### src/rtl/digit_scroller.sv
// rtl/digit_scroller.sv - six-digit scrolling window over an eight-digit BCD message
// Optional SCROLL_GAP_EN: message period 10 with two blank positions after the message.
module digit_scroller #(
  parameter int TICK_DIV = 5000000
) (
  input  logic        clk,
  input  logic        rst,
  input  logic        load,
  input  logic [31:0] msg_in,
  input  logic        run,
  input  logic        dir,
  output logic [23:0] digit_out,
  output logic [5:0]  blank_out,
  output logic        step,
  output logic        wrap
);

`ifdef SCROLL_GAP_EN
  localparam int LEN = 10;
  localparam int PW  = 4;
`else
  localparam int LEN = 8;
  localparam int PW  = 3;
`endif
  localparam int CW = $clog2(TICK_DIV);
  localparam logic [PW-1:0] PTR_MAX = PW'(LEN - 1);
  localparam logic [CW-1:0] PRE_MAX = CW'(TICK_DIV - 1);

  typedef enum logic [1:0] {EMPTY, SHOW, SCROLL} state_t;

  state_t          state, state_nxt;
  logic [1:0]      rst_sync;
  logic            rst_i;
  logic [31:0]     buf_q;
  logic [PW-1:0]   ptr, ptr_nxt, pos;
  logic [CW-1:0]   presc;
  logic            tc, do_step, blk;
  logic [3:0]      nib;

  // Assert immediately, release two clean edges after rst falls.
  always_ff @(posedge clk or posedge rst) begin
    if (rst) rst_sync <= 2'b11;
    else     rst_sync <= {rst_sync[0], 1'b0};
  end
  assign rst_i = rst_sync[1];

  always_comb begin
    state_nxt = state;
    ptr_nxt   = ptr;
    tc        = (state == SCROLL) && (presc == PRE_MAX);
    do_step   = tc && !load;
    if (do_step) begin
      if (dir) ptr_nxt = (ptr == '0) ? PTR_MAX : ptr - 1'b1;
      else     ptr_nxt = (ptr == PTR_MAX) ? '0 : ptr + 1'b1;
    end
    case (state)
      EMPTY:   state_nxt = EMPTY;
      SHOW:    if (run)  state_nxt = SCROLL;
      SCROLL:  if (!run) state_nxt = SHOW;
      default: state_nxt = EMPTY;
    endcase
    if (load) state_nxt = run ? SCROLL : SHOW;
  end

  always_ff @(posedge clk or posedge rst_i) begin
    if (rst_i) begin
      state <= EMPTY;
      buf_q <= '1;
      ptr   <= '0;
      presc <= '0;
      step  <= 1'b0;
      wrap  <= 1'b0;
    end else begin
      state <= state_nxt;
      step  <= do_step;
      wrap  <= do_step && (ptr_nxt == '0);
      if (load) begin
        buf_q <= msg_in;
        ptr   <= '0;
        presc <= '0;
      end else begin
        ptr <= ptr_nxt;
        // Prescaler holds its value outside SCROLL so a pause resumes mid-interval.
        if (state == SCROLL) presc <= tc ? '0 : presc + 1'b1;
      end
    end
  end

  always_comb begin
    digit_out = '1;
    blank_out = '1;
    pos       = '0;
    nib       = 4'hF;
    blk       = 1'b1;
    if (state != EMPTY) begin
      for (int k = 0; k < 6; k++) begin
        pos = ptr + PW'(k);
`ifdef SCROLL_GAP_EN
        if (pos >= PW'(LEN)) pos = pos - PW'(LEN);
        nib = buf_q[{~pos[2:0], 2'b00} +: 4];
        blk = (nib > 4'd9) || pos[3];
`else
        nib = buf_q[{~pos[2:0], 2'b00} +: 4];
        blk = (nib > 4'd9);
`endif
        digit_out[(5-k)*4 +: 4] = blk ? 4'hF : nib;
        blank_out[5-k]          = blk;
      end
    end
  end

endmodule

### config.mk
export PLATFORM = ihp-sg13g2
export DESIGN_NAME = digit_scroller
export DESIGN_NICKNAME = d
export VERILOG_FILES = /design/src/rtl/digit_scroller.sv
export SDC_FILE = /design/constraint.sdc
export NUM_CORES = 1
export LEC_CHECK = 0
export BUFFER_PORTS_ARGS = -buffer_cell sg13g2_buf_2
export CORE_MARGIN = 20
export CORE_UTILIZATION = 30
export DETAILED_ROUTE_END_ITERATION = 12
export HOLD_SLACK_MARGIN = 0.12
export PLACE_DENSITY = 0.59
export SLEW_MARGIN = 15
export SYNTH_ARGS = -nofsm -noshare
export SYNTH_HDL_FRONTEND = slang
export SYNTH_SLANG_ARGS = --single-unit
### constraint.sdc
create_clock -name clk -period 1.8 [get_ports clk]
set_clock_uncertainty 0.2 [all_clocks]
set_input_delay 0.27 -clock clk [delete_from_list [all_inputs] [get_ports clk]]
set_output_delay 0.27 -clock clk [all_outputs]
set_load 0.02 [all_outputs]
; Word-level counts from Yosys, hierarchy flattened
; Index checks and enable logic that the tools add are counted.
[word_totals]
register_bits = 64
input_bits = 37
out_inout_bits = 32
wordCells = 68
[op_classes]
n_addsub = 7
magnitude_cmp = 6
n_eq_ne = 6
shift = 6
n_mux = 21
n_bitwise = 6
n_reduce_logical = 9
[ops]
columns = operator, count
row1 = indexed part select 32 x 6 -> 4 bit, 6
row2 = 2-to-1 mux 23 bit, 3
row3 = greater-than comparator 4 bit (second input constant), 6
row4 = 2-to-1 mux 24 bit, 1
row5 = 2-to-1 mux 4 bit, 6
row6 = adder 23 x 1 -> 23 bit (second input constant), 1
row7 = equality test 23 bit (second input constant), 1
row8 = inverter 3 bit, 6
row9 = 2-to-1 mux 3 bit, 5
row10 = 2-to-1 mux 2 bit, 4
row11 = adder 3 x 2 -> 3 bit (second input constant), 2
row12 = adder 3 bit (second input constant), 2
row13 = logical NOT 3 bit, 2
row14 = 2-to-1 mux 6 bit, 1
row15 = != test 3 bit (second input constant), 2
row16 = one-hot mux 2 bit (2 select lines), 1
row17 = nonzero test 2 bit, 2
row18 = adder 3 x 1 -> 3 bit (second input constant), 1
row19 = equality test 3 bit (second input constant), 1
row20 = logical AND 1 bit, 3
row21 = subtractor 3 x 1 -> 3 bit (second input constant), 1
row22 = equality test 2 x 1 -> 1 bit (second input constant), 1
row23 = equality test 2 bit (second input constant), 1
row24 = AND reduction 2 bit, 1
row25 = logical NOT 1 bit, 1

; Longest topological paths before layout
; Gate-level depths: netlist (run 1).
[logic_depth]
ltp_word = 6
mapped_depth = 8
ltp_nobuf = 5

; Least setup slack after synthesis (run 1)
; OpenSTA, ideal clock, no wires.
[synth_timing]
path_kind = reg2out
from = register ptr[0]
to = output digit_out[0]
arrival_ps = 1221
t_required_ps = 1330
slack_ps = 109
stages_incl_launch_ff = 8
path_buffers = 2
path_cell_list = dfrbpq_1 buf_16 buf_16 mux4_1 and2_1 mux2_1 o21ai_1 nand2b_1
[synth_between]
elab_chain_cells = 6
[synth_rtl]
columns = item, line_no
row1 = start: declaration, 35  ; logic [PW-1:0] ptr, ptr_nxt, pos;
row2 = start signal: assignment, 82  ; ptr <= ptr_nxt;
row3 = adder 3 bit *, 97  ; pos = ptr + PW'(k);
row4 = inverter 3 bit *, 103  ; nib = buf_q[{~pos[2:0], 2'b00} +: 4];
row5 = indexed part select 32 x 6 -> 4 bit *, 103
row6 = greater-than comparator 4 bit, 104  ; blk = (nib > 4'd9);
row7 = 2-to-1 mux 4 bit *, 106  ; digit_out[(5-k)*4 +: 4] = blk ? 4'hF : nib;
row8 = 2-to-1 mux 24 bit *, 95  ; if (state != EMPTY) begin
row9 = end: declaration, 12  ; output logic [23:0] digit_out,
; Every way passes the cells marked *; elsewhere a longest branch is shown, timed or not.

; Worst setup path in the final report (run 1)
[layout_timing]
from = register ptr[0]
to = output digit_out[9]
[layout_between]
elab_chain_cells = 6
[layout_rtl]
columns = item, line_no
row1 = adder 3 x 2 -> 3 bit *, 97
row2 = inverter 3 bit *, 103
row3 = indexed part select 32 x 6 -> 4 bit *, 103
row4 = greater-than comparator 4 bit, 104
row5 = 2-to-1 mux 4 bit *, 106
row6 = 2-to-1 mux 24 bit *, 95
; Marked as above.

==> results of run 1 <==
[cell type report]
type	instances	area, sq um	share of cell area [%]
flip-flops and latches	64	3140	30.7
clock buffers	17	749	7.31
inverters	17	105	1.03
multi-input cells	305	4050	39.6
tie cells	1	7.26	0.0708
repair buffers	190	2190	21.4
[power by group through the flow]
| stage | registers (uW) | clock network [uW] | logic [uW] |
|---|---|---|---|
| after CTS | 2040 | 1860 | 509 |
| after detailed placement | 2050 | 0 | 430 |
| after global placement | 2050 | 0 | 424 |
| final | 2040 | 1840 | 551 |
| after floorplan | 2040 | 0 | 260 |
| after global routing | 2050 | 1920 | 594 |
[metrics by stage]
stage	utilization, %	setup WS (ns)	power (uW)	instance area (sq um)
after floorplan	-	0.109	2300	7680
after global placement	33.8	0.0485	2470	8360
after detailed placement	33.8	0.00952	2480	8360
after CTS	40.5	-0.131	4410	9990
after global routing	41.5	-0.272	4560	10200
final	41.5	-0.154	4430	10200
[path summary, 6_finish.rpt]
path	from	endpoint	slack [ns]	cells after the start
setup / recovery	ptr[0]	digit_out[9]	-0.15	8
hold / removal	buf_q[27]	buf_q[27]	0.13	2
setup reg to reg	presc[2]	presc[17]	0.22	7
hold reg to reg	buf_q[27]	buf_q[27]	0.13	2
max in group asynchronous	rst_sync[1]	buf_q[25]	0.71	3
min in group asynchronous	rst_sync[1]	buf_q[7]	0.27	1
[cells in the final DEF (no fill, tap or decap), drive strengths merged, types with 2 or more instances in the layout]
master / synthesis / routed
xnor2: 11 / 11
nor4: 8 / 8
or2: 3 / 3
xor2: 16 / 16
a221oi: 2 / 2
nand3: 11 / 11
nand2b: 11 / 11
a21oi: 37 / 37
nand4: 9 / 9
inv: 17 / 17
buf: 30 / 169
nor3: 5 / 5
o21ai: 5 / 5
mux4: 22 / 22
nand3b: 5 / 5
dlygate4sd3: 0 / 38
and2: 10 / 10
dfrbpq: 64 / 64
nor2: 61 / 61
or4: 2 / 2
nor2b: 2 / 2
mux2: 51 / 51
nand2: 31 / 31
[layer usage]
| metal | global-route usage (%) | wire [um] | share of wire [%] | up-vias |
|---|---|---|---|---|
| Metal1 | - | - | - | 1883 |
| Metal3 | 9.20 | 7510 | 44 | 84 |
| Metal5 | 0.115 | 55 | 0.32 | - |
| Metal4 | 0.0784 | 493 | 2.9 | 4 |
| Metal2 | 13.6 | 8930 | 53 | 1685 |
[flip-flops by register name, summed over array words and instances (netlist names)]
name / cells
ptr: 3
buf_q: 32
presc: 23
step: 1
wrap: 1
state: 2
rst_sync: 2
[cells in the mapped netlist (all sizes together)]
master / instances
xor2: 16
and2: 10
and4: 1
inv: 17
o21ai: 5
nor2b: 2
mux4: 22
xnor2: 11
and3: 1
nor4: 8
buf: 30
or3: 1
mux2: 51
dfrbpq: 64
or4: 2
or2: 3
a21oi: 37
nand3: 11
tiehi: 1
nand2b: 11
nor3: 5
nand3b: 5
nor2: 61
nand4: 9
a221oi: 2
nand2: 31
[cell families after synthesis]
family	after synthesis	synth area share (%)
XOR/XNOR	27	5.11
buffers and inverters	47	6.71
other	1	0.0945
flip-flops	64	40.8
AO/OA/AOI/OAI	44	5.48
AND/OR/NAND/NOR	161	18.8
multiplexers	73	23.0
[what timing repair did]
action	in CTS	in global routing
pin swaps	11	7
hold buffers	38	0
endpoints found under the hold margin	39	0
setup buffers	18	10
setup endpoints to repair	28	27
gates cloned	0	0
resized for setup	29	20
[worst max-delay path: cells and delay by family (launching register included)]
family / cells / cell delay, ns
compound gates: 1 / 0.15
mux: 2 / 0.37
buf+inv: 3 / 0.30
simple gates: 2 / 0.17
flops: 1 / 0.20
==> impl_metrics.json, run 1 <==
{
  "run_status": "complete, but fails checks",
  "failed_checks": "max-fanout violations, negative setup slack",
  "drtAntennaViolNets": 0,
  "grt_setup_unrepaired": "yes",
  "share_clk_of_total_power_pct": 41.5,
  "synthCells": 417,
  "setup_total_negative_slack_ns": -2.92,
  "die_area_sq_um": 40000,
  "final-hold-violation-count": 0,
  "synth_area_leaders": "dfrbpq_1 (41%), mux2_1 (12%), mux4_1 (11%), nor2_1 (5.1%), a21oi_1 (4.1%)",
  "grt_pass1_vias": 3883,
  "global_placer_s_final_weighted_congestion": 0.508,
  "critical_path.slowest_cell": "mux4_1",
  "worstMarginPinSlew_ns": 0.287,
  "netlist_area_sq_um": 7680,
  "p_int_uw": 3600,
  "grt_overflow_total": 0,
  "layout_fillers": 1511,
  "worstPathCellList": "buf_8 > buf_2 > mux4_1 > nand2_1 > mux2_1 > a21oi_2 > nand2_2 > buf_8",
  "vias_after_detailed_routing": 3656,
  "cts_num_sinks": 64,
  "grt_util_all_layers_pct": 5.63,
  "p_per_area_nw_per_um2": 432,
  "ys_seq_area_share_pct": 40.8,
  "detail_route.first_pass.iterations": 4,
  "worst_min_delay_path_class": "register to register",
  "fin_ws_ns": -0.154,
  "pwr-share-seq_pct": 46.1,
  "type_of_element_launching_the_critical_path": "register",
  "detail_route.drc_violations": 0,
  "cts_tree": "built",
  "maxSlewViolCount": 0,
  "netlist.top_cell.by_area": "dfrbpq_1",
  "power_switching_share_pct": 18.8,
  "mappedNetlistNets": 454,
  "critical_path_class": "register to output port",
  "combPwrFrac_pct": 12.4,
  "mean_routed_wirelength_per_cell_um": 28.6,
  "netlist-cell-type-count": 37,
  "antenna_found_initial": 0,
  "finalNetCount": 633,
  "io-pin-count": 69,
  "viasPerCell": 6.15,
  "crit_top_cell": "buf_8",
  "number_of_max_capacitance_violations_reported": 0,
  "clk_latency_ns": 0.29,
  "pins_over_their_fanout_limit": 1,
  "slew_headroom_pct": 88.6,
  "power.switching_uw": 833,
  "die_extent_in_y_um": 200,
  "port_buffers": 68,
  "floorplan.initialDensity_pct": 31.1,
  "layout_worst_path_cycle_share_pct": 109,
  "first_pass_grt_wire_length_um": 25700,
  "max-vdd-ir-drop_mv": 21.5,
  "max_clock_freq_mhz": 512,
  "largest_net_degree_at_the_start_of_global_routing": 17,
  "synth_seq_cells": 64,
  "die_width_um": 200,
  "worst_ep_arrival_time_ns": 1.48,
  "endpoint_required_time_on_the_critical_path_ns": 1.33,
  "path_clk_slew_ns": 0.03,
  "setup_viol": 26,
  "leakagePower_uw": 0.981,
  "postSynthAreaPerCell_sq_um": 18.4,
  "cpPeakStageDelay_ns": 0.24,
  "diodes": 0,
  "max-clock-path-buffers": 2,
  "core_region_area_sq_um": 24700,
  "first_iter_violations": 207,
  "synth_top_area_share_pct": 40.8,
  "tapcell.inserted": 0,
  "layout-drive-gt1-share_pct": 23.6,
  "placedCellCount": 511,
  "hpwl_um": 12800,
  "ys.warnings.count": 1,
  "finalWirelength_um": 17000,
  "cts.htree.levels": 4,
  "synthToLayoutAreaGrowth_pct": 33.5,
  "placement_rows": 41,
  "cts_made_buffers": 17,
  "crit_fanout": 7,
  "layout_min_cycle_time_ns": 1.95,
  "finalNonFillerCells": 594,
  "hold_slack_final_ns": 0.134,
  "clk_root_buffer_cell": "buf_8",
  "worstSetupEndpointType": "output port"
}
Power figures use the tool's default switching activity.
==> run 2, diff against run 1 <==
clock period = 2 ns   (was 1.8 ns; I/O delays follow)
==> impl_metrics.json, run 2 (same netlist as run 1, synthesis figures left out) <==
{
  "reg2reg_slack_ns": 0.35,
  "clk_latency_ns": 0.29,
  "max_clock_freq_mhz": 495,
  "clk_root_buffer_cell": "buf_8",
  "layout_min_cycle_time_ns": 2.02,
  "most_common_cell_after_layout_fill_and_taps_aside": "buf_2",
  "cts_tree": "built",
  "cts.htree.levels": 4,
  "floorplan.initialDensity_pct": 31.1,
  "first_iter_violations": 196,
  "layout.cells.most_common_list": "buf_2 (76), dfrbpq_1 (62), nor2_1 (54), buf_1 (54), mux2_1 (51)",
  "layout_fillers": 1502,
  "detail_route.first_pass.iterations": 4,
  "run_status": "complete, but fails checks",
  "drtAntennaViolNets": 0,
  "synthToLayoutAreaGrowth_pct": 28.9,
  "io-pin-count": 69,
  "layout_worst_path_cycle_share_pct": 101,
  "failed_checks": "max-fanout violations, negative setup slack",
  "finalNetCount": 618,
  "path_clk_slew_ns": 0.03,
  "worst_ep_arrival_time_ns": 1.52,
  "max-vdd-ir-drop_mv": 5.36,
  "core_region_area_sq_um": 24700,
  "tapcell.inserted": 0,
  "final-hold-violation-count": 0,
  "cts_made_buffers": 17,
  "rr_worst_depth": 5,
  "leakagePower_uw": 1.00,
  "cts_num_sinks": 64,
  "fin_ws_ns": -0.0199,
  "die_area_sq_um": 40000,
  "critical_path_class": "register to output port",
  "grt_setup_unrepaired": "yes",
  "vias_after_detailed_routing": 3591,
  "largest_net_degree_at_the_start_of_global_routing": 17,
  "ff_latch_area_sq_um": 3140,
  "endpoint_required_time_on_the_critical_path_ns": 1.50,
  "multi_input_combinational_cell_area_sq_um": 4040,
  "port_buffers": 68,
  "finalWirelength_um": 16500,
  "first_pass_grt_wire_length_um": 25200,
  "setup_total_negative_slack_ns": -0.0780,
  "hpwl_um": 12700,
  "die_extent_in_y_um": 200,
  "registers.top_by_ff_count": "buf_q",
  "viasPerCell": 6.20,
  "maxSlewViolCount": 0,
  "dr.max_layer_used": "Metal5",
  "pins_over_their_fanout_limit": 1,
  "global_placer_s_final_weighted_congestion": 0.486,
  "slew_headroom_pct": 87.3,
  "detail_route.drc_violations": 0,
  "grt_overflow_total": 0,
  "placement_rows": 41,
  "die_width_um": 200,
  "layout-drive-gt1-share_pct": 21.4,
  "wl_metal3_um": 7290,
  "grt_pass1_vias": 3772,
  "reg_top3": "buf_q: 32 flops, presc: 23 flops, ptr: 3 flops",
  "largest_reg_flops": 32,
  "metal4WireLength_um": 428,
  "type_of_element_launching_the_critical_path": "register",
  "grt_util_all_layers_pct": 5.55,
  "routedLengthmetal2_um": 8730,
  "place_worst_setup_slack_ns": 0.0621,
  "setup_viol": 6,
  "number_of_max_capacitance_violations_reported": 0,
  "worstMarginPinSlew_ns": 0.319,
  "crit_fanout": 8,
  "max-clock-path-buffers": 2,
  "antenna_found_initial": 0,
  "diodes": 0,
  "worst_min_delay_path_class": "register to register",
  "worstSetupEndpointType": "output port",
  "p_per_area_nw_per_um2": 398,
  "hold-path-cell-count": 2,
  "mean_routed_wirelength_per_cell_um": 28.4
}
run 2: changes by cell type in the layout (fill, tap and decap cells not counted), moves of 2 or more:
cell	change
buf_1	-8
buf_2	+6
buf_8	-12
inv_1	+3
inv_2	-3
mux2_1	+2
mux2_2	-2
nand2_1	+2
nand2_2	-2
run 2: worst max-delay path, stage by stage, from the launching register on:
cell,delay [ns]
dfrbpq_2,0.22
buf_8,0.11
mux4_1,0.26
and2_1,0.12
mux2_1,0.12
o21ai_1,0.18
buf_1,0.12
buf_2,0.10
run 2: layout make-up:
type / count / area share (%)
Timing Repair Buffer: 175 / 18.8
Multi-Input combinational cell: 305 / 40.8
Inverter: 17 / 1.01
Clock buffer: 17 / 7.58
Tie cell: 1 / 0.0734
Sequential cell: 64 / 31.7
run 2: repair_timing:
| action | CTS | global route |
|---|---|---|
| setup buffers | 10 | 10 |
| gates resized for setup | 14 | 6 |
| endpoints found under the hold margin | 43 | 0 |
| pin swaps | 5 | 5 |
| setup endpoints to repair | 26 | 26 |
| hold buffers | 38 | 0 |
run 2: metrics by stage:
stage / power (uW) / util (%) / cells / hold WS, ns / cell area, sq um
2_1_floorplan: 2070 / - / 417 / -0.0164 / 7680
3_3_place_gp: 2220 / 33.5 / 504 / -0.0149 / 8280
3_5_place_dp: 2230 / 33.5 / 504 / -0.0158 / 8280
4_1_cts: 3950 / 39.7 / 569 / 0.131 / 9790
5_1_grt: 4060 / 40.1 / 579 / 0.155 / 9890
6_report: 3930 / 40.1 / 579 / 0.130 / 9890
run 2: where the power goes:
| group | internal (uW) | switching, uW | total, uW |
|---|---|---|---|
| logic | 223 | 212 | 435 |
| registers | 1780 | 56.0 | 1840 |
| clock network | 1190 | 465 | 1660 |
| total | 3200 | 734 | 3930 |
run 2: path summary, 6_finish.rpt:
kind,startpoint,endpoint
min reg2reg,buf_q[23],buf_q[23]
max in group asynchronous,rst_sync[1],buf_q[30]
max reg2reg,presc[2],wrap
min,buf_q[23],buf_q[23]
min in group asynchronous,rst_sync[1],buf_q[15]
max,ptr[0],blank_out[0]
run 2: routing by layer:
metal | vias to the layer above | global-route usage, %
Metal5 | - | 0
Metal4 | 2 | 0
Metal3 | 75 | 8.90
Metal2 | 1662 | 13.8
Metal1 | 1852 | -
